--- config.mk ---
export PLATFORM = ihp-sg13g2
export DESIGN_NAME = ob_mk_trade_seq_flat
export DESIGN_NICKNAME = d
export VERILOG_FILES = /design/src/rtl/ob_mk_trade_seq_if.sv /design/src/rtl/ob_mk_trade_seq.sv /design/src/flat_wrapper.sv
export SDC_FILE = /design/constraint.sdc
export NUM_CORES = 1
export LEC_CHECK = 0
export ABC_AREA = 0
export BUFFER_PORTS_ARGS = -buffer_cell sg13g2_buf_4
export CAP_MARGIN = 20
export CORE_MARGIN = 25
export CORE_UTILIZATION = 35
export CTS_CLUSTER_SIZE = 4
export DETAILED_ROUTE_END_ITERATION = 8
export PLACE_DENSITY = 0.71
export SLEW_MARGIN = 20
export SYNTH_ARGS = -nofsm -noshare
export SYNTH_HDL_FRONTEND = slang
export SYNTH_SLANG_ARGS = --single-unit
--- constraint.sdc ---
create_clock -name clk -period 4.68 [get_ports clk]
set_input_delay 0.468 -clock clk [delete_from_list [all_inputs] [get_ports clk]]
set_output_delay 0.468 -clock clk [all_outputs]
set_load 0.05 [all_outputs]
--- src/rtl/ob_mk_trade_seq_if.sv ---
// ob_mk_trade_seq_if
// Bundles the sequencer's ownership handshake, trade-decision query/result,
// table-update command and egress trade-record channels.
//   master : the sequencer side (drives mk_req/mk_done, trade_qry, upd_*, rsp_*,
//            trade_cnt, err_r)
//   slave  : the surrounding controller / decision logic / table / egress side
interface ob_mk_trade_seq_if #(
  parameter int UID_W   = 32,
  parameter int QTY_W   = 16,
  parameter int PRICE_W = 20
);
  // ownership handshake with the top-level controller
  logic               mk_pending;
  logic               mk_req;
  logic               mk_gnt;
  logic               mk_done;
  // trade decision query / registered result
  logic               trade_qry;
  logic               trade_vld_r;
  logic [2:0]         trade_kind;
  logic [UID_W-1:0]   ask_uid;
  logic [UID_W-1:0]   bid_uid;
  logic [PRICE_W-1:0] ask_price;
  logic [PRICE_W-1:0] bid_price;
  logic               ask_consumed;
  logic               bid_consumed;
  logic [QTY_W-1:0]   quantity;
  logic [QTY_W-1:0]   remainder;
  // table / queue update command
  logic               upd_vld;
  logic               upd_ack;
  logic               upd_pop_ask;
  logic               upd_pop_bid;
  logic               upd_ask_lm;
  logic               upd_bid_lm;
  logic               upd_rem_vld;
  logic [QTY_W-1:0]   upd_rem;
  // egress trade record
  logic               rsp_vld;
  logic               rsp_accept;
  logic [UID_W-1:0]   rsp_ask_uid;
  logic [UID_W-1:0]   rsp_bid_uid;
  logic [PRICE_W-1:0] rsp_price;
  logic [QTY_W-1:0]   rsp_quantity;
  // status
  logic [31:0]        trade_cnt;
  logic               err_r;

  modport master (
    input  mk_pending, mk_gnt, trade_vld_r, trade_kind, ask_uid, bid_uid,
           ask_price, bid_price, ask_consumed, bid_consumed, quantity, remainder,
           upd_ack, rsp_accept,
    output mk_req, mk_done, trade_qry, upd_vld, upd_pop_ask, upd_pop_bid,
           upd_ask_lm, upd_bid_lm, upd_rem_vld, upd_rem, rsp_vld, rsp_ask_uid,
           rsp_bid_uid, rsp_price, rsp_quantity, trade_cnt, err_r
  );

  modport slave (
    output mk_pending, mk_gnt, trade_vld_r, trade_kind, ask_uid, bid_uid,
           ask_price, bid_price, ask_consumed, bid_consumed, quantity, remainder,
           upd_ack, rsp_accept,
    input  mk_req, mk_done, trade_qry, upd_vld, upd_pop_ask, upd_pop_bid,
           upd_ask_lm, upd_bid_lm, upd_rem_vld, upd_rem, rsp_vld, rsp_ask_uid,
           rsp_bid_uid, rsp_price, rsp_quantity, trade_cnt, err_r
  );
endinterface

--- src/rtl/ob_mk_trade_seq.sv ---
// ob_mk_trade_seq
// Market-order trade sequencer. Requests table ownership, issues trade
// queries to the decision logic, captures each registered result, then
// issues the table update and the egress trade record in parallel (each with
// its own handshake). Runs up to BURST_N trades per grant before releasing.
// Ports:
//   clk  - clock
//   rst  - asynchronous active-high reset
//   bus  - ob_mk_trade_seq_if master modport (all handshake/data channels)
// All outputs are registered.
module ob_mk_trade_seq #(
  parameter int UID_W   = 32,
  parameter int QTY_W   = 16,
  parameter int PRICE_W = 20,
  parameter int BURST_N = 4
) (
  input  logic              clk,
  input  logic              rst,
  ob_mk_trade_seq_if.master bus
);

  localparam int              BC_W      = $clog2(BURST_N + 1);
  localparam logic [BC_W-1:0] BURST_LIM = BC_W'(BURST_N);

  typedef enum logic [2:0] {IDLE, REQ, QRY, WAIT, EMIT, REL} state_t;

  state_t             state_q, state_nx;
  logic [BC_W-1:0]    burst_q, burst_nx, burst_inc;
  logic [31:0]        cnt_q, cnt_nx;
  logic               err_q, err_nx;
  logic               upd_done_q, upd_done_nx;
  logic               rsp_done_q, rsp_done_nx;
  logic               capture;
  logic               kind_ok;
  logic               upd_hs, rsp_hs;

  logic               mk_req_q, mk_req_nx;
  logic               mk_done_q, mk_done_nx;
  logic               trade_qry_q, trade_qry_nx;
  logic               upd_vld_q, upd_vld_nx;
  logic               rsp_vld_q, rsp_vld_nx;

  // held trade, stored directly in output form
  logic               pop_ask_q, pop_bid_q, ask_lm_q, bid_lm_q, rem_vld_q;
  logic [QTY_W-1:0]   rem_q, qty_q;
  logic [UID_W-1:0]   ask_uid_q, bid_uid_q;
  logic [PRICE_W-1:0] price_q;

  always_comb begin
    state_nx    = state_q;
    burst_nx    = burst_q;
    cnt_nx      = cnt_q;
    err_nx      = err_q;
    upd_done_nx = upd_done_q;
    rsp_done_nx = rsp_done_q;
    capture     = 1'b0;
    kind_ok     = (bus.trade_kind == 3'b001) || (bus.trade_kind == 3'b010) ||
                  (bus.trade_kind == 3'b100);
    upd_hs      = upd_vld_q && bus.upd_ack;
    rsp_hs      = rsp_vld_q && bus.rsp_accept;
    burst_inc   = burst_q + BC_W'(1);

    case (state_q)
      IDLE: if (bus.mk_pending) state_nx = REQ;
      REQ:  if (bus.mk_gnt) state_nx = QRY;
      QRY:  state_nx = WAIT;
      WAIT: begin
        if (bus.trade_vld_r) begin
          if (!kind_ok || !(bus.ask_consumed || bus.bid_consumed)) begin
            err_nx   = 1'b1;
            state_nx = REL;
          end else begin
            capture     = 1'b1;
            upd_done_nx = 1'b0;
            rsp_done_nx = 1'b0;
            state_nx    = EMIT;
          end
        end else begin
          state_nx = REL;
        end
      end
      EMIT: begin
        // a channel counts as done in the same cycle its handshake occurs
        upd_done_nx = upd_done_q || upd_hs;
        rsp_done_nx = rsp_done_q || rsp_hs;
        if (upd_done_nx && rsp_done_nx) begin
          cnt_nx   = cnt_q + 32'd1;
          burst_nx = burst_inc;
          state_nx = ((burst_inc < BURST_LIM) && bus.mk_pending) ? QRY : REL;
        end
      end
      REL: begin
        burst_nx = '0;
        state_nx = IDLE;
      end
      default: state_nx = IDLE;
    endcase

    // outputs are registered, so they are decoded from the next state
    mk_req_nx    = (state_nx == REQ) || (state_nx == QRY) ||
                   (state_nx == WAIT) || (state_nx == EMIT);
    mk_done_nx   = (state_nx == REL);
    trade_qry_nx = (state_nx == QRY);
    upd_vld_nx   = (state_nx == EMIT) && (capture || (upd_vld_q && !bus.upd_ack));
    rsp_vld_nx   = (state_nx == EMIT) && (capture || (rsp_vld_q && !bus.rsp_accept));
  end

  always_ff @(posedge clk or posedge rst) begin
    if (rst) begin
      state_q     <= IDLE;
      burst_q     <= '0;
      cnt_q       <= '0;
      err_q       <= 1'b0;
      upd_done_q  <= 1'b0;
      rsp_done_q  <= 1'b0;
      mk_req_q    <= 1'b0;
      mk_done_q   <= 1'b0;
      trade_qry_q <= 1'b0;
      upd_vld_q   <= 1'b0;
      rsp_vld_q   <= 1'b0;
      pop_ask_q   <= 1'b0;
      pop_bid_q   <= 1'b0;
      ask_lm_q    <= 1'b0;
      bid_lm_q    <= 1'b0;
      rem_vld_q   <= 1'b0;
      rem_q       <= '0;
      qty_q       <= '0;
      ask_uid_q   <= '0;
      bid_uid_q   <= '0;
      price_q     <= '0;
    end else begin
      state_q     <= state_nx;
      burst_q     <= burst_nx;
      cnt_q       <= cnt_nx;
      err_q       <= err_nx;
      upd_done_q  <= upd_done_nx;
      rsp_done_q  <= rsp_done_nx;
      mk_req_q    <= mk_req_nx;
      mk_done_q   <= mk_done_nx;
      trade_qry_q <= trade_qry_nx;
      upd_vld_q   <= upd_vld_nx;
      rsp_vld_q   <= rsp_vld_nx;
      if (capture) begin
        pop_ask_q <= bus.ask_consumed;
        pop_bid_q <= bus.bid_consumed;
        ask_lm_q  <= bus.trade_kind[1];  // lm_ask_mk_bid
        bid_lm_q  <= bus.trade_kind[0];  // mk_ask_lm_bid
        rem_vld_q <= bus.ask_consumed ^ bus.bid_consumed;
        rem_q     <= bus.remainder;
        qty_q     <= bus.quantity;
        ask_uid_q <= bus.ask_uid;
        bid_uid_q <= bus.bid_uid;
        // a limit bid sets the price against a market ask; otherwise the ask does
        price_q   <= bus.trade_kind[0] ? bus.bid_price : bus.ask_price;
      end
    end
  end

  assign bus.mk_req       = mk_req_q;
  assign bus.mk_done      = mk_done_q;
  assign bus.trade_qry    = trade_qry_q;
  assign bus.upd_vld      = upd_vld_q;
  assign bus.upd_pop_ask  = pop_ask_q;
  assign bus.upd_pop_bid  = pop_bid_q;
  assign bus.upd_ask_lm   = ask_lm_q;
  assign bus.upd_bid_lm   = bid_lm_q;
  assign bus.upd_rem_vld  = rem_vld_q;
  assign bus.upd_rem      = rem_q;
  assign bus.rsp_vld      = rsp_vld_q;
  assign bus.rsp_ask_uid  = ask_uid_q;
  assign bus.rsp_bid_uid  = bid_uid_q;
  assign bus.rsp_price    = price_q;
  assign bus.rsp_quantity = qty_q;
  assign bus.trade_cnt    = cnt_q;
  assign bus.err_r        = err_q;

endmodule

--- src/flat_wrapper.sv ---
// flat-port wrapper written by rule: the top's interface ports become plain ports
module ob_mk_trade_seq_flat 
#(
  parameter int UID_W   = 32,
  parameter int QTY_W   = 16,
  parameter int PRICE_W = 20,
  parameter int BURST_N = 4
)
  (clk, rst, bus_mk_pending, bus_mk_gnt, bus_trade_vld_r, bus_trade_kind, bus_ask_uid, bus_bid_uid, bus_ask_price, bus_bid_price, bus_ask_consumed, bus_bid_consumed, bus_quantity, bus_remainder, bus_upd_ack, bus_rsp_accept, bus_mk_req, bus_mk_done, bus_trade_qry, bus_upd_vld, bus_upd_pop_ask, bus_upd_pop_bid, bus_upd_ask_lm, bus_upd_bid_lm, bus_upd_rem_vld, bus_upd_rem, bus_rsp_vld, bus_rsp_ask_uid, bus_rsp_bid_uid, bus_rsp_price, bus_rsp_quantity, bus_trade_cnt, bus_err_r);
  ob_mk_trade_seq_if #(.UID_W(UID_W), .QTY_W(QTY_W), .PRICE_W(PRICE_W)) bus_i ();
  input  logic clk;
  input  logic rst;
  input wire logic [$bits(bus_i.mk_pending)-1:0] bus_mk_pending;
  input wire logic [$bits(bus_i.mk_gnt)-1:0] bus_mk_gnt;
  input wire logic [$bits(bus_i.trade_vld_r)-1:0] bus_trade_vld_r;
  input wire logic [$bits(bus_i.trade_kind)-1:0] bus_trade_kind;
  input wire logic [$bits(bus_i.ask_uid)-1:0] bus_ask_uid;
  input wire logic [$bits(bus_i.bid_uid)-1:0] bus_bid_uid;
  input wire logic [$bits(bus_i.ask_price)-1:0] bus_ask_price;
  input wire logic [$bits(bus_i.bid_price)-1:0] bus_bid_price;
  input wire logic [$bits(bus_i.ask_consumed)-1:0] bus_ask_consumed;
  input wire logic [$bits(bus_i.bid_consumed)-1:0] bus_bid_consumed;
  input wire logic [$bits(bus_i.quantity)-1:0] bus_quantity;
  input wire logic [$bits(bus_i.remainder)-1:0] bus_remainder;
  input wire logic [$bits(bus_i.upd_ack)-1:0] bus_upd_ack;
  input wire logic [$bits(bus_i.rsp_accept)-1:0] bus_rsp_accept;
  output wire logic [$bits(bus_i.mk_req)-1:0] bus_mk_req;
  output wire logic [$bits(bus_i.mk_done)-1:0] bus_mk_done;
  output wire logic [$bits(bus_i.trade_qry)-1:0] bus_trade_qry;
  output wire logic [$bits(bus_i.upd_vld)-1:0] bus_upd_vld;
  output wire logic [$bits(bus_i.upd_pop_ask)-1:0] bus_upd_pop_ask;
  output wire logic [$bits(bus_i.upd_pop_bid)-1:0] bus_upd_pop_bid;
  output wire logic [$bits(bus_i.upd_ask_lm)-1:0] bus_upd_ask_lm;
  output wire logic [$bits(bus_i.upd_bid_lm)-1:0] bus_upd_bid_lm;
  output wire logic [$bits(bus_i.upd_rem_vld)-1:0] bus_upd_rem_vld;
  output wire logic [$bits(bus_i.upd_rem)-1:0] bus_upd_rem;
  output wire logic [$bits(bus_i.rsp_vld)-1:0] bus_rsp_vld;
  output wire logic [$bits(bus_i.rsp_ask_uid)-1:0] bus_rsp_ask_uid;
  output wire logic [$bits(bus_i.rsp_bid_uid)-1:0] bus_rsp_bid_uid;
  output wire logic [$bits(bus_i.rsp_price)-1:0] bus_rsp_price;
  output wire logic [$bits(bus_i.rsp_quantity)-1:0] bus_rsp_quantity;
  output wire logic [$bits(bus_i.trade_cnt)-1:0] bus_trade_cnt;
  output wire logic [$bits(bus_i.err_r)-1:0] bus_err_r;
  assign bus_i.mk_pending = bus_mk_pending;
  assign bus_i.mk_gnt = bus_mk_gnt;
  assign bus_i.trade_vld_r = bus_trade_vld_r;
  assign bus_i.trade_kind = bus_trade_kind;
  assign bus_i.ask_uid = bus_ask_uid;
  assign bus_i.bid_uid = bus_bid_uid;
  assign bus_i.ask_price = bus_ask_price;
  assign bus_i.bid_price = bus_bid_price;
  assign bus_i.ask_consumed = bus_ask_consumed;
  assign bus_i.bid_consumed = bus_bid_consumed;
  assign bus_i.quantity = bus_quantity;
  assign bus_i.remainder = bus_remainder;
  assign bus_i.upd_ack = bus_upd_ack;
  assign bus_i.rsp_accept = bus_rsp_accept;
  assign bus_mk_req = bus_i.mk_req;
  assign bus_mk_done = bus_i.mk_done;
  assign bus_trade_qry = bus_i.trade_qry;
  assign bus_upd_vld = bus_i.upd_vld;
  assign bus_upd_pop_ask = bus_i.upd_pop_ask;
  assign bus_upd_pop_bid = bus_i.upd_pop_bid;
  assign bus_upd_ask_lm = bus_i.upd_ask_lm;
  assign bus_upd_bid_lm = bus_i.upd_bid_lm;
  assign bus_upd_rem_vld = bus_i.upd_rem_vld;
  assign bus_upd_rem = bus_i.upd_rem;
  assign bus_rsp_vld = bus_i.rsp_vld;
  assign bus_rsp_ask_uid = bus_i.rsp_ask_uid;
  assign bus_rsp_bid_uid = bus_i.rsp_bid_uid;
  assign bus_rsp_price = bus_i.rsp_price;
  assign bus_rsp_quantity = bus_i.rsp_quantity;
  assign bus_trade_cnt = bus_i.trade_cnt;
  assign bus_err_r = bus_i.err_r;
  ob_mk_trade_seq #(.UID_W(UID_W), .QTY_W(QTY_W), .PRICE_W(PRICE_W), .BURST_N(BURST_N)) u_core (.clk(clk), .rst(rst), .bus(bus_i));
endmodule
--- ihp-sg13g2_excerpts/config.mk ---
# From ihp-sg13g2/config.mk (excerpt)
# The design's config.mk overrides what is set with ?=.
export DONT_USE_CELLS += \
sg13g2_lgcp_1 \
sg13g2_sighold \
sg13g2_slgcp_1 \
sg13g2_dfrbp_2
export IO_PLACER_V ?= Metal2
export IO_PLACER_H ?= Metal3
export MIN_ROUTING_LAYER    ?= Metal2
export MAX_ROUTING_LAYER    ?= Metal5
--- ihp-sg13g2_excerpts/tech.lef ---
# From ihp-sg13g2/lef/sg13g2_tech.lef (excerpt)
LAYER Metal1
  TYPE ROUTING ;
  DIRECTION HORIZONTAL ;
  PITCH 0.42 ;
  WIDTH 0.16 ;
END Metal1
LAYER Metal2
  TYPE ROUTING ;
  DIRECTION VERTICAL ;
  PITCH 0.48 ;
  WIDTH 0.20 ;
END Metal2
LAYER Metal3
  TYPE ROUTING ;
  DIRECTION HORIZONTAL ;
  PITCH 0.42 ;
  WIDTH 0.20 ;
END Metal3
LAYER Metal4
  TYPE ROUTING ;
  DIRECTION VERTICAL ;
  PITCH 0.48 ;
  WIDTH 0.20 ;
END Metal4
LAYER Metal5
  TYPE ROUTING ;
  DIRECTION HORIZONTAL ;
  PITCH 0.42 ;
  WIDTH 0.20 ;
END Metal5
# From ihp-sg13g2/lef/sg13g2_stdcell.lef (excerpt)
SITE CoreSite
  CLASS CORE ;
  SIZE 0.48 BY 3.78 ;
END CoreSite
--- ihp-sg13g2_excerpts/setRC.tcl ---
# From ihp-sg13g2/setRC.tcl (excerpt)
# kohm/um and pF/um, for estimates until the routed wires are extracted.
set_layer_rc -layer Metal2 -resistance 2.53519E-03 -capacitance 1.69121E-04
set_layer_rc -layer Metal3 -resistance 1.54329E-03 -capacitance 1.82832E-04
set_layer_rc -layer Metal4 -resistance 6.31424E-04 -capacitance 1.66454E-04
set_layer_rc -layer Metal5 -resistance 6.84051E-04 -capacitance 8.57431E-05
set_wire_rc -signal -resistance 2.07259E-03 -capacitance 1.73072E-04
set_wire_rc -clock -resistance 2.48603E-03 -capacitance 1.44812E-04
--- ihp-sg13g2_excerpts/cells.lib ---
/* Excerpt of the cell library that the flow read, with its values unchanged. Cells: for some kinds
   of gate, the type with the most instances after synthesis (run 1). Some cells of the worst setup
   path after layout (run 1) are included. Delay tables are given for some arcs of that path. Where
   several tables fit an arc's edges, the slowest sets its delay; tables that set no delay on this
   path are left out. The other tables are samples, cut to their first index points. Other cells,
   attributes and tables are omitted. */
/* ihp-sg13g2/lib/sg13g2_stdcell_typ_1p20V_25C.lib */
library (sg13g2_stdcell_typ_1p20V_25C) {
  delay_model : table_lookup;
  capacitive_load_unit (1,pf);
  leakage_power_unit : "1pW";
  time_unit : "1ns";
  voltage_unit : "1V";
  nom_temperature : 25;
  nom_voltage : 1.2;
  operating_conditions (sg13g2_stdcell_typ_1p20V_25C) {
    process : 1;
    temperature : 25;
    voltage : 1.2;
  }
  lu_table_template (TIMING_DELAY_7x7ds1) {
    variable_1 : input_net_transition;
    variable_2 : total_output_net_capacitance;
  }
  power_lut_template (passive_POWER_7x1ds1) {
    variable_1 : input_transition_time;
  }
  cell (sg13g2_dfrbpq_1) {
    area : 48.9888;
    cell_leakage_power : 510.516;
    pin (Q) {
      direction : "output";
      function : "IQ";
      max_capacitance : 0.3;
      timing () {
        related_pin : "CLK";
        timing_sense : non_unate;
        timing_type : rising_edge;
        cell_rise (TIMING_DELAY_7x7ds1) {
          index_1 ("0.0186, 0.0966, 0.174, 0.3294, 0.6408, 1.263, 2.5074");
          index_2 ("0.001, 0.0234, 0.039, 0.0648, 0.108, 0.18, 0.3");
          values ( \
            "0.156312, 0.221556, 0.264872, 0.336742, 0.456284, 0.655461, 0.98727", \
            "0.193883, 0.259702, 0.303134, 0.374646, 0.494267, 0.693571, 1.02603", \
            "0.219552, 0.28525, 0.328671, 0.400172, 0.519756, 0.718981, 1.05283", \
            "0.258003, 0.323679, 0.367198, 0.438686, 0.558207, 0.75734, 1.0894", \
            "0.313349, 0.378983, 0.422406, 0.494019, 0.613563, 0.812697, 1.14462", \
            "0.389671, 0.455303, 0.498808, 0.570266, 0.689911, 0.889149, 1.22102", \
            "0.492522, 0.55849, 0.601935, 0.673454, 0.793027, 0.992345, 1.32417" \
          );
        }
      }
    }
    pin (CLK) {
      direction : "input";
      capacitance : 0.00276968;
      internal_power () {
        rise_power (passive_POWER_7x1ds1) {
          index_1 ("0.0186, 0.0966, 0.174");
          values ( \
            "0.0110468, 0.0106605, 0.0106869" \
          );
        }
      }
    }
    pin (D) {
      direction : "input";
      capacitance : 0.00141962;
    }
    pin (RESET_B) {
      direction : "input";
      capacitance : 0.00508666;
    }
    ff (IQ,IQN) {
      clear : "RESET_B'";
      clocked_on : "CLK";
      next_state : "D";
    }
  }
  cell (sg13g2_mux2_1) {
    area : 18.144;
    cell_leakage_power : 246.339;
    pin (X) {
      direction : "output";
      function : "(!S*A0)+(S*A1)";
      max_capacitance : 0.3;
      timing () {
        related_pin : "S";
        timing_sense : negative_unate;
        timing_type : combinational;
        when : "(A0 * !A1)";
        cell_rise (TIMING_DELAY_7x7ds1) {
          index_1 ("0.0186, 0.0966, 0.174, 0.3294, 0.6408, 1.263, 2.5074");
          index_2 ("0.001, 0.0234, 0.039, 0.0648, 0.108, 0.18, 0.3");
          values ( \
            "0.115562, 0.184804, 0.228487, 0.300162, 0.420002, 0.619189, 0.950864", \
            "0.148863, 0.218209, 0.261906, 0.333675, 0.453421, 0.652689, 0.984593", \
            "0.169573, 0.238893, 0.282511, 0.354227, 0.473924, 0.673092, 1.00505", \
            "0.198968, 0.268352, 0.312032, 0.383808, 0.503451, 0.702602, 1.03451", \
            "0.239616, 0.309238, 0.352924, 0.424786, 0.544443, 0.743686, 1.07545", \
            "0.291374, 0.361519, 0.405289, 0.477068, 0.596893, 0.796155, 1.12786", \
            "0.354329, 0.426147, 0.46997, 0.541779, 0.661602, 0.861093, 1.19323" \
          );
        }
      }
    }
    pin (A0) {
      direction : "input";
      capacitance : 0.00278055;
    }
    pin (A1) {
      direction : "input";
      capacitance : 0.00288461;
    }
    pin (S) {
      direction : "input";
      capacitance : 0.00505031;
    }
  }
  cell (sg13g2_nand2_1) {
    area : 7.2576;
    cell_leakage_power : 81.2456;
    pin (Y) {
      direction : "output";
      function : "!(A*B)";
      max_capacitance : 0.3;
    }
    pin (A) {
      direction : "input";
      capacitance : 0.00288593;
    }
    pin (B) {
      direction : "input";
      capacitance : 0.00297812;
    }
  }
  cell (sg13g2_nand3b_1) {
    area : 12.7008;
    pin (Y) {
      direction : "output";
      function : "!(!A_N*B*C)";
      max_capacitance : 0.3;
      timing () {
        related_pin : "B";
        timing_sense : negative_unate;
        timing_type : combinational;
        cell_fall (TIMING_DELAY_7x7ds1) {
          index_1 ("0.0186, 0.0966, 0.174, 0.3294, 0.6408, 1.263, 2.5074");
          index_2 ("0.001, 0.0234, 0.039, 0.0648, 0.108, 0.18, 0.3");
          values ( \
            "0.0562315, 0.19242, 0.285745, 0.439816, 0.697499, 1.12695, 1.84265", \
            "0.0810279, 0.225939, 0.319727, 0.47418, 0.73225, 1.16213, 1.87851", \
            "0.0980159, 0.25704, 0.352557, 0.507577, 0.765987, 1.19567, 1.91296", \
            "0.121287, 0.31072, 0.413477, 0.572987, 0.832639, 1.26295, 1.97972", \
            "0.153734, 0.397579, 0.516569, 0.692803, 0.964421, 1.39853, 2.11516", \
            "0.200712, 0.527741, 0.677613, 0.888549, 1.195, 1.65775, 2.38904", \
            "0.271947, 0.712413, 0.913553, 1.18291, 1.56147, 2.09513, 2.89043" \
          );
        }
      }
    }
    pin (A_N) {
      direction : "input";
      capacitance : 0.00222256;
    }
    pin (B) {
      direction : "input";
      capacitance : 0.00297309;
    }
    pin (C) {
      direction : "input";
      capacitance : 0.00298984;
    }
  }
}
[Use of the excerpt's cells after synthesis (run 1)]
Cells by type
  dfrbpq_1: count 167, area of all instances 8181.1 um^2
  mux2_1: count 101, area of all instances 1832.5 um^2
  nand2_1: count 41, area of all instances 297.6 um^2
  nand3b_1: count 4, area of all instances 50.8 um^2
  types not in the excerpt (24): count 226, area of all instances 2307.9 um^2
  total: count 539, area of all instances 12670.0 um^2

[Cell delays on the worst setup path of the routed design (run 1)]
With extracted wires. A load is pins plus wire; the timer also models wire resistance, so a delay can differ from the table's value at that load.
Start of the path
  path type: register to register
  clock arrival at the launching flip-flop: 0.3653 ns
Arcs
  dfrbpq_1: pins CLK -> Q, edge in and out rise -> rise, wire delay to the input 0.0000 ns, slew at the input 0.0272 ns, fanout 8, load capacitance 0.0298 pF, cell delay 0.2433 ns
  nand3b_1: pins B -> Y, edge in and out rise -> fall, wire delay to the input 0.0001 ns, slew at the input 0.1263 ns, fanout 4, load capacitance 0.0230 pF, cell delay 0.2351 ns
  nor2_1: pins B -> Y, edge in and out fall -> rise, wire delay to the input 0.0006 ns, slew at the input 0.2138 ns, fanout 3, load capacitance 0.0114 pF, cell delay 0.1566 ns
  nand3b_1: pins C -> Y, edge in and out rise -> fall, wire delay to the input 0.0001 ns, slew at the input 0.1368 ns, fanout 8, load capacitance 0.0376 pF, cell delay 0.3263 ns
  buf_1: pins A -> X, edge in and out fall -> fall, wire delay to the input 0.0004 ns, slew at the input 0.3273 ns, fanout 8, load capacitance 0.0471 pF, cell delay 0.2462 ns
  buf_1: pins A -> X, edge in and out fall -> fall, wire delay to the input 0.0019 ns, slew at the input 0.1525 ns, fanout 5, load capacitance 0.0284 pF, cell delay 0.1687 ns
  buf_1: pins A -> X, edge in and out fall -> fall, wire delay to the input 0.0002 ns, slew at the input 0.0948 ns, fanout 8, load capacitance 0.0526 pF, cell delay 0.2060 ns
  buf_1: pins A -> X, edge in and out fall -> fall, wire delay to the input 0.0008 ns, slew at the input 0.1669 ns, fanout 6, load capacitance 0.0377 pF, cell delay 0.1932 ns
  buf_1: pins A -> X, edge in and out fall -> fall, wire delay to the input 0.0008 ns, slew at the input 0.1230 ns, fanout 7, load capacitance 0.0444 pF, cell delay 0.1960 ns
  mux2_1: pins S -> X, edge in and out fall -> rise, wire delay to the input 0.0006 ns, slew at the input 0.1423 ns, fanout 1, load capacitance 0.0017 pF, cell delay 0.1633 ns
End of the path
  arrival: 2.5055 ns
  required time: 4.9278 ns
  setup slack: 2.4223 ns

==> results of run 1 <==
worst max path at each step:
stage                                             to  cells after the start               from
after floorplan                    u_core.burst_q[0]                      1                rst
after global placement    u_core.bus.rsp_bid_uid[30]                     10  bus_trade_kind[1]
final                     u_core.bus.rsp_bid_uid[26]                      9  u_core.state_q[1]
after global routing      u_core.bus.rsp_bid_uid[28]                      9  u_core.state_q[1]
after detailed placement   u_core.bus.rsp_ask_uid[5]                     10  bus_trade_kind[1]
after CTS                 u_core.bus.rsp_bid_uid[25]                      9  u_core.state_q[1]
layer usage:
metal   global-route usage [%]  wire length [um]  vias up
Metal1                       -                 -     2766
Metal2                   16.85             16330     2429
Metal3                   12.85             15760       22
Metal4                       0               227        2
Metal5                       0                 6        -
power by group through the flow:
| stage | Combinational [uW] | Sequential (uW) | Clock [uW] |
|---|---|---|---|
| floorplan | 358 | 3670 | 0 |
| global placement | 2000 | 2880 | 0 |
| detailed placement | 2010 | 2880 | 0 |
| CTS | 2020 | 2870 | 1510 |
| global route | 2080 | 2910 | 1570 |
| finish | 2000 | 2870 | 1490 |
worst max-delay path, cell delays in order (launching register included):
cell	delay, ns
dfrbpq_1	0.24
nand3b_1	0.24
nor2_1	0.16
nand3b_1	0.33
buf_1	0.25
buf_1	0.17
buf_1	0.21
buf_1	0.19
buf_1	0.20
mux2_1	0.16
state kept, by name, summed over array words and instances, names as in the netlist:
| register | flops |
|---|---|
| u_core.bus.rsp_ask_uid | 32 |
| u_core.bus.rsp_bid_uid | 32 |
| u_core.bus.trade_cnt | 32 |
| u_core.bus.rsp_price | 20 |
| u_core.bus.rsp_quantity | 16 |
| u_core.bus.upd_rem | 16 |
| u_core.burst_q | 3 |
| u_core.state_q | 3 |
| u_core.bus.err_r | 1 |
| u_core.bus.mk_done | 1 |
| u_core.bus.mk_req | 1 |
| u_core.bus.rsp_vld | 1 |
| u_core.bus.trade_qry | 1 |
| u_core.bus.upd_ask_lm | 1 |
| u_core.bus.upd_bid_lm | 1 |
| u_core.bus.upd_pop_ask | 1 |
| u_core.bus.upd_pop_bid | 1 |
| u_core.bus.upd_rem_vld | 1 |
| u_core.bus.upd_vld | 1 |
| u_core.rsp_done_q | 1 |
| u_core.upd_done_q | 1 |
Yosys cell counts:
library cell and count:
dfrbpq_1 167, mux2_1 101, nand2_1 41, a21oi_1 31, o21ai_1 30, xnor2_1 28
nor2b_1 22, buf_1 16, nand3_1 13, buf_2 12, nor2_1 12, and2_1 10
nand4_1 8, inv_1 6, and3_1 5, nand2b_1 5, xor2_1 5, a21o_1 4
and4_1 4, nand3b_1 4, buf_4 3, or2_1 3, buf_8 2, nor3_1 2
nor4_2 2, nor4_1 1, or3_1 1, or4_1 1
stage by stage:
stage,instances,area [sq um],hold WS (ns),setup WS (ns),power (uW)
after global placement,873,17240,0.2758,2.332,4878
after global routing,929,18780,0.2559,2.166,6568
after CTS,929,18780,0.2659,2.371,6395
final,929,18780,0.2807,2.422,6351
after detailed placement,873,17240,0.2780,2.249,4890
after floorplan,539,12670,0.2920,1.164,4027
layout make-up:
type                    instances  area (sq um)
multi-input cells             333          4140
flip-flops and latches        167          8181
clock buffers                  49          1504
fillers                      1850         16340
repair buffers                367          4884
inverters                       6         32.66
clock inverters                 7         38.10
logic make-up (layout without fill, tap and decap cells):
logic type | count (synthesis) | after routing | share of synthesized area [%]
AO/OA/AOI/OAI | 65 | 65 | 4.769
buffers and inverters | 39 | 429 | 2.750
XOR/XNOR | 33 | 33 | 3.781
multiplexers | 101 | 101 | 14.46
AND/OR/NAND/NOR | 134 | 134 | 9.666
flip-flops | 167 | 167 | 64.57
==> results.json, run 1 <==
{
  "yosysUniqueCellTypes": 28,
  "grt_antenna_before_repair": 0,
  "hold_end": "u_core.bus.trade_cnt[31]",
  "gp_congestion": 0.6293,
  "r2r_start": "u_core.state_q[1]",
  "cp_max_fo": 8,
  "cts_hold_buf": 0,
  "grt_max_degree": 17,
  "seqPwrFrac_pct": 45.1,
  "regToRegEndpoint": "u_core.bus.rsp_bid_uid[26]",
  "dp_hpwl_um": 26910,
  "synth_fp_nets": 687,
  "ant_nets": 0,
  "hold_depth": 1,
  "fin_nets": 1072,
  "tapCellCount": 0,
  "grt_use_total_pct": 7.333,
  "cts_setup_buffers": 0,
  "peakVddDrop_v": 0.006250,
  "coreArea_sq_um": 35120,
  "p_leak_uw": 1.202,
  "cts_tree": "built",
  "r2r_cells": 9,
  "yosysTopAreaCellShare_pct": 64.57,
  "grt_pass1_vias": 5830,
  "synthCells": 539,
  "netSwitchingPower_uw": 1872,
  "ys_seq_area_share_pct": 64.57,
  "dr.pass1.iters": 4,
  "start_util_pct": 36.08,
  "die_area_sq_um": 57720,
  "critPathKind": "flip-flop to flip-flop",
  "status": "complete, but fails checks",
  "drc": 0,
  "die_w_um": 240.3,
  "setup_viol": 0,
  "setup-tns-final_ns": 0,
  "final_cell_mix": "buf_4, dfrbpq_1, mux2_1",
  "fin_crit_sh_pct": 48.24,
  "path_clk_slew_ns": 0.03,
  "finish.utilization_pct": 53.48,
  "numCtsBuffers": 49,
  "ios": 307,
  "synth_seq_cells": 167,
  "fmax_mhz": 442.9,
  "n_antenna_cell": 0,
  "cts_resized": 0,
  "cp-start-kind": "flip-flop",
  "yosysWarnings": 1,
  "syn_area_sq_um": 12670,
  "clockPowerShare_pct": 23.4,
  "area_delta_synth_final_pct": 48.23,
  "viasPerCell": 5.618,
  "hold_viol": 0,
  "swShare_pct": 29.48,
  "arrival_ns": 2.51,
  "drive_gt1_share_pct": 38.43,
  "clock-root-buffer": "buf_8",
  "row_count": 49,
  "hp-start": "u_core.bus.trade_cnt[31]",
  "htree_levels": 5,
  "wl_um": 32320,
  "drv_fanout": 1,
  "cts_max_path_buffers": 3,
  "worst_pin_slew_ns": 0.3273,
  "relSlewSlack_pct": 86.95,
  "rsz0062_at_grt": "false",
  "synth_top_cell_by_area": "dfrbpq_1",
  "power_frac_comb_pct": 31.5,
  "drv_cap": 0,
  "slew_viol_final": 0,
  "wl_per_cell_um": 34.79,
  "grt_overflow": 0,
  "clkSinkCount": 167,
  "vias": 5219,
  "end_kind": "flip-flop",
  "finClkSkew_ns": 0.004343,
  "drt-initial-drc-count": 223,
  "final_common_cell": "buf_4",
  "synth.avg_cell_area_sq_um": 23.51,
  "grt_pass1_wl_um": 46790,
  "violations": "fanout limit",
  "min_period_ns": 2.258,
  "port-buffer-count": 306,
  "dieHeight_um": 240.3,
  "cellInternalPower_uw": 4477,
  "p_per_area_nw_per_um2": 338.2,
  "clk_latency_ns": 0.37,
  "r2r_setup_slack_ns": 2.42,
  "ys_top_cells_by_area": "dfrbpq_1, mux2_1, xnor2_1",
  "hp-class": "flip-flop to flip-flop",
  "crit_required_ns": 4.93
}
(Power assumes the default switching activity.)
==> run 2, diff against run 1 <==
--- a/config.mk
+++ b/config.mk
@@ -5,7 +5,7 @@
 export SDC_FILE = /design/constraint.sdc
 export NUM_CORES = 1
 export LEC_CHECK = 0
-export ABC_AREA = 0
+export ABC_AREA = 1
 export BUFFER_PORTS_ARGS = -buffer_cell sg13g2_buf_4
 export CAP_MARGIN = 20
 export CORE_MARGIN = 25
==> constraint.sdc (replaced) <==
create_clock -name clk -period 2.3 [get_ports clk]
set_input_delay 0.23 -clock clk [delete_from_list [all_inputs] [get_ports clk]]
set_output_delay 0.23 -clock clk [all_outputs]
set_load 0.05 [all_outputs]
==> results.json, run 2 <==
{
  "design_power_total_uw": 12470,
  "seqCellArea_sq_um": 8181,
  "drt-initial-drc-count": 197,
  "path_clk_slew_ns": 0.03,
  "hold_end": "u_core.bus.rsp_quantity[6]",
  "synth_fp_nets": 689,
  "ios": 307,
  "dominantRegCellSynth": "dfrbpq_1",
  "drv_fanout": 1,
  "hold_depth": 2,
  "htree_levels": 5,
  "slew_viol_final": 0,
  "wl_per_cell_um": 33.23,
  "setup_viol": 0,
  "fmax_mhz": 551.8,
  "area_delta_synth_final_pct": 50.55,
  "port-buffer-count": 306,
  "finalInstanceArea_sq_um": 18670,
  "row_count": 49,
  "grt_overflow": 0,
  "clkSinkCount": 167,
  "post_dp_cell_area_sq_um": 17130,
  "ant_nets": 0,
  "layout.cells.non_filler": 941,
  "peakVddDrop_v": 0.007690,
  "ys_top_cells_by_area": "dfrbpq_1, mux2_1, a21oi_1",
  "fillers": 1836,
  "worst_pin_slew_ns": 0.3170,
  "r2r_cells": 8,
  "die_area_sq_um": 56760,
  "grtUsagemetal4_pct": 0,
  "n_antenna_cell": 0,
  "r2r_setup_slack_ns": 0.49,
  "start_util_pct": 35.68,
  "dp_cells": 885,
  "syn_area_sq_um": 12400,
  "grt_use_total_pct": 7.240,
  "cts_tree": "built",
  "rsz0062_at_grt": "false",
  "grt_pass1_vias": 5688,
  "setup-tns-final_ns": 0,
  "grt_max_degree": 17,
  "min_period_ns": 1.812,
  "hold_viol": 0,
  "violations": "fanout limit",
  "status": "complete, but fails checks",
  "multi_input_area_sq_um": 3843,
  "globalRoutemetal3Util_pct": 12.69,
  "yosysWarnings": 1,
  "clock-root-buffer": "buf_8",
  "gp_congestion": 0.5982,
  "hp-class": "primary input to flip-flop",
  "crit_chain": "inv_4 -> nor3_2 -> nand3_1 -> nor2_2 -> nand4_1 -> nor3_2 -> nand3_1 -> nor2b_1",
  "p_per_area_nw_per_um2": 667.7,
  "fin_crit_sh_pct": 78.79,
  "r2r_start": "u_core.state_q[2]",
  "vias": 5116,
  "dieHeight_um": 238.2,
  "final_cell_mix": "buf_4, dfrbpq_1, mux2_1",
  "p_leak_uw": 1.183,
  "synth_top_cell_by_area": "dfrbpq_1",
  "finish.utilization_pct": 53.71,
  "synth_seq_cells": 167,
  "grt_antenna_before_repair": 0,
  "regToRegEndpoint": "u_core.bus.trade_cnt[29]",
  "synthCells": 541,
  "cp_max_fo": 6,
  "end_kind": "flip-flop",
  "crit_required_ns": 2.55,
  "finClkSkew_ns": 0.007058,
  "synthTopCellsByCount": "dfrbpq_1, mux2_1, a21oi_1, nor2_1, nand2_1",
  "hp-start": "bus_quantity[6]",
  "drv_cap": 0,
  "arrival_ns": 2.06,
  "drive_gt1_share_pct": 39.74,
  "ys_seq_area_share_pct": 65.97,
  "cts_setup_buffers": 0,
  "grt_pass1_wl_um": 45550,
  "viasPerCell": 5.437,
  "critPathKind": "flip-flop to flip-flop",
  "tapCellCount": 0,
  "dp_hpwl_um": 25930,
  "cts_hold_buf": 0,
  "cts_max_path_buffers": 3,
  "coreArea_sq_um": 34760,
  "wl_um": 31270,
  "grt.busiest_layer": "Metal2",
  "final_common_cell": "buf_4",
  "yosysUniqueCellTypes": 24,
  "crit_slowest_cell": "nand3_1",
  "numCtsBuffers": 49,
  "synth.most_common_cell": "dfrbpq_1",
  "die_w_um": 238.2,
  "cp-start-kind": "flip-flop",
  "dr.pass1.iters": 4,
  "relSlewSlack_pct": 87.36,
  "max_stage_delay_ns": 0.31,
  "fin_nets": 1084,
  "synth.avg_cell_area_sq_um": 22.92,
  "cts_resized": 0,
  "grt_use_metal2_pct": 16.62,
  "drc": 0,
  "clk_latency_ns": 0.37,
  "yosysTopAreaCellShare_pct": 65.97
}
run 2: cell count changes in the layout (fill, tap and decap cells not counted), sizes merged, moves of 4 or more:
| cell | previous run | this run |
|---|---|---|
| a21oi | 31 | 38 |
| and2 | 10 | 1 |
| and3 | 5 | 1 |
| and4 | 4 | 0 |
| inv | 13 | 38 |
| mux2 | 101 | 97 |
| nand2 | 41 | 31 |
| nand2b | 5 | 24 |
| nand3b | 4 | 0 |
| nand4 | 8 | 4 |
| nor2 | 12 | 36 |
| nor2b | 22 | 9 |
| nor3 | 2 | 9 |
| xnor2 | 28 | 17 |
run 2: worst max-delay path: cells and delay by family (launching register included):
family,cells,cell delay (ns)
simple gates,7,1.43
flops,1,0.23
buf+inv,1,0.04
run 2: per-layer routing:
layer,share of wire [%],routed length (um),vias to the layer above
Metal1,-,-,2768
Metal2,51,15950,2330
Metal3,48,15110,18
Metal4,0.66,205,0
Metal5,0,0,-
run 2: metrics by stage:
step	setup slack (ns)	hold slack, ns
after floorplan	0.4160	0.2614
after global placement	0.5668	0.2766
after detailed placement	0.4925	0.2731
after CTS	0.4664	0.01676
after global routing	0.2627	0.01575
final	0.4877	0.05201
run 2: worst max-delay path by stage:
stage	start	to	slack [ns]	depth (start not counted)
after floorplan	rst	u_core.burst_q[0]	0.42	1
after global placement	u_core.state_q[1]	u_core.bus.upd_rem[12]	0.57	7
after detailed placement	u_core.state_q[2]	u_core.bus.trade_cnt[30]	0.49	9
after CTS	u_core.state_q[2]	u_core.bus.trade_cnt[29]	0.47	8
after global routing	u_core.state_q[2]	u_core.bus.trade_cnt[30]	0.26	9
final	u_core.state_q[2]	u_core.bus.trade_cnt[29]	0.49	8
run 2: cell families after synthesis:
kind of cell,after synthesis,synth area share (%)
AOI/OAI and AO/OA,72,5.427
xor gates and xnor gates,23,2.692
muxes,97,14.19
DFF,167,65.97
buffers and inverters,54,3.043
and+or+nand+nor,128,8.676
run 2: where the power goes:
group          switching (uW)  internal (uW)
Clock                     943           2070
Sequential                366           5310
Combinational            2270           1500
run 2: area by class of cell:
class | count | area share (%)
Clock inverter | 7 | 0.2041
Timing Repair Buffer | 367 | 26.39
Inverter | 31 | 0.9427
Clock buffer | 49 | 8.056
Multi-Input combinational cell | 320 | 20.58
Sequential cell | 167 | 43.82
==> run 3, diff against run 2 <==
==> constraint.sdc (replaced) <==
create_clock -name clk -period 1.7 [get_ports clk]
set_input_delay 0.17 -clock clk [delete_from_list [all_inputs] [get_ports clk]]
set_output_delay 0.17 -clock clk [all_outputs]
set_load 0.05 [all_outputs]
==> results.json, run 3 (same netlist as run 2, synthesis figures left out) <==
{
  "grt_max_degree": 17,
  "grt_pass1_vias": 6292,
  "wl_um": 34710,
  "path_clk_slew_ns": 0.03,
  "relSlewSlack_pct": 89.78,
  "startpoint": "u_core.state_q[1]",
  "end_kind": "flip-flop",
  "ios": 307,
  "fin_nets": 1194,
  "grt_use_total_pct": 7.999,
  "finalInstanceArea_sq_um": 20400,
  "drv_fanout": 1,
  "arrival_ns": 1.80,
  "layout.cells.non_filler": 1051,
  "ant_nets": 0,
  "n_antenna_cell": 0,
  "max_stage_delay_ns": 0.23,
  "crit_buf_inv": 4,
  "dp_cells": 895,
  "coreArea_sq_um": 34760,
  "clkSinkCount": 167,
  "crit_chain": "inv_1 -> nor3_1 -> and2_1 -> nor2b_1 -> buf_8 -> buf_1 -> buf_2 -> mux2_1",
  "dr_wl_metal4_um": 548,
  "drv_cap": 0,
  "peakVddDrop_v": 0.01032,
  "cts_max_path_buffers": 3,
  "clk_latency_ns": 0.37,
  "drt-metal2-wl_um": 17480,
  "final_common_cell": "buf_4",
  "start_util_pct": 35.68,
  "crit_required_ns": 1.94,
  "slew_viol_final": 0,
  "tapCellCount": 0,
  "rsz0062_at_grt": "false",
  "dr.pass1.iters": 4,
  "row_count": 49,
  "die_w_um": 238.2,
  "dieHeight_um": 238.2,
  "critPathKind": "flip-flop to flip-flop",
  "hold_viol": 0,
  "clock-root-buffer": "buf_8",
  "status": "complete, but fails checks",
  "crit_slowest_cell": "dfrbpq_1",
  "grt_antenna_before_repair": 0,
  "grt_pass1_wl_um": 50520,
  "fillers": 1674,
  "grt_overflow": 0,
  "worst_pin_slew_ns": 0.2562,
  "drc": 0,
  "drt-initial-drc-count": 261,
  "cp_top_family": "buffers and inverters",
  "gp_congestion": 0.5987,
  "htree_levels": 5,
  "cp_max_fo": 8,
  "area_delta_synth_final_pct": 64.46,
  "wl_per_cell_um": 33.02,
  "drive_gt1_share_pct": 36.06,
  "fin_crit_sh_pct": 91.64,
  "cp-start-kind": "flip-flop",
  "multi_input_area_sq_um": 3850,
  "cts_tree": "built",
  "port-buffer-count": 306,
  "setup_viol": 0,
  "finClkSkew_ns": 0.005851,
  "p_leak_uw": 1.120,
  "fmax_mhz": 641.9,
  "die_area_sq_um": 56760,
  "min_period_ns": 1.558,
  "hp-start": "bus_bid_consumed",
  "route.metal3.wl_um": 16680,
  "final_cell_mix": "buf_4, dfrbpq_1, dlygate4sd3_1",
  "violations": "fanout limit",
  "post_dp_cell_area_sq_um": 17230,
  "dp_hpwl_um": 26170,
  "r2r_start": "u_core.state_q[1]",
  "numCtsBuffers": 49,
  "p_per_area_nw_per_um2": 839.0,
  "hp-class": "primary input to flip-flop",
  "seqCellArea_sq_um": 8181,
  "vias": 5618,
  "setup-tns-final_ns": 0,
  "viasPerCell": 5.345
}
==> run 3: timing repair <==
item / 4_1_cts / 5_1_grt
endpoints found under the hold margin: 98 / 0
gates resized for setup: 0 / 1
setup buffers: 0 / 2
setup endpoints to repair: 0 / 2
hold buffers: 98 / 0
==> run 3: final timing paths <==
path / endpoint / slack, ns / depth (start not counted)
worst max-delay path: u_core.bus.rsp_bid_uid[22] / 0.14 / 8
worst min-delay path: u_core.bus.upd_pop_bid / 0.02 / 3
worst max register to register: u_core.bus.rsp_bid_uid[22] / 0.14 / 8
worst min register to register: u_core.bus.err_r / 0.29 / 1
max in group asynchronous: u_core.bus.rsp_ask_uid[10] / 1.11 / 4
min in group asynchronous: u_core.bus.trade_cnt[21] / 0.17 / 3
==> run 3: metrics by stage <==
| step | utilization, % | power, uW | hold slack (ns) | setup WS [ns] |
|---|---|---|---|---|
| after global placement | 49.57 | 12850 | 0.2758 | 0.1684 |
| after detailed placement | 49.57 | 12880 | 0.2745 | 0.1065 |
| after CTS | 58.61 | 17140 | 0.0001344 | 0.1051 |
| after global routing | 58.67 | 17730 | 0.0003877 | 0.01292 |
| final | 58.67 | 17110 | 0.02360 | 0.1422 |
| after floorplan | - | 10630 | 0.2614 | 0.2633 |
==> run 3: cell type report <==
| class | instances | area share [%] |
|---|---|---|
| sequential | 167 | 40.11 |
| timing repair buffer | 477 | 32.57 |
| multi-input combinational | 320 | 18.88 |
| clock buffer | 49 | 7.375 |
| inverter | 31 | 0.8807 |
| clock inverter | 7 | 0.1868 |
==> run 3: where the power goes <==
group          switching [uW]  internal (uW)  total (uW)
Sequential                522           7190        7710
Combinational            3160           2160        5320
Clock                    1280           2800        4080
==> run 3: layer usage <==
layer	vias to the layer above	part of all wire, %	global-route usage, %
Metal3	49	48	13.76
Metal5	-	0	0
Metal2	2587	50	18.69
Metal4	0	1.6	0
Metal1	2982	-	-
==> run 3: worst register-to-register path, stage delays in order, from the launching register on <==
cell,delay [ns]
dfrbpq_1,0.23
inv_1,0.08
nor3_1,0.18
and2_1,0.14
nor2b_1,0.13
buf_8,0.12
buf_1,0.17
buf_2,0.18
mux2_1,0.21
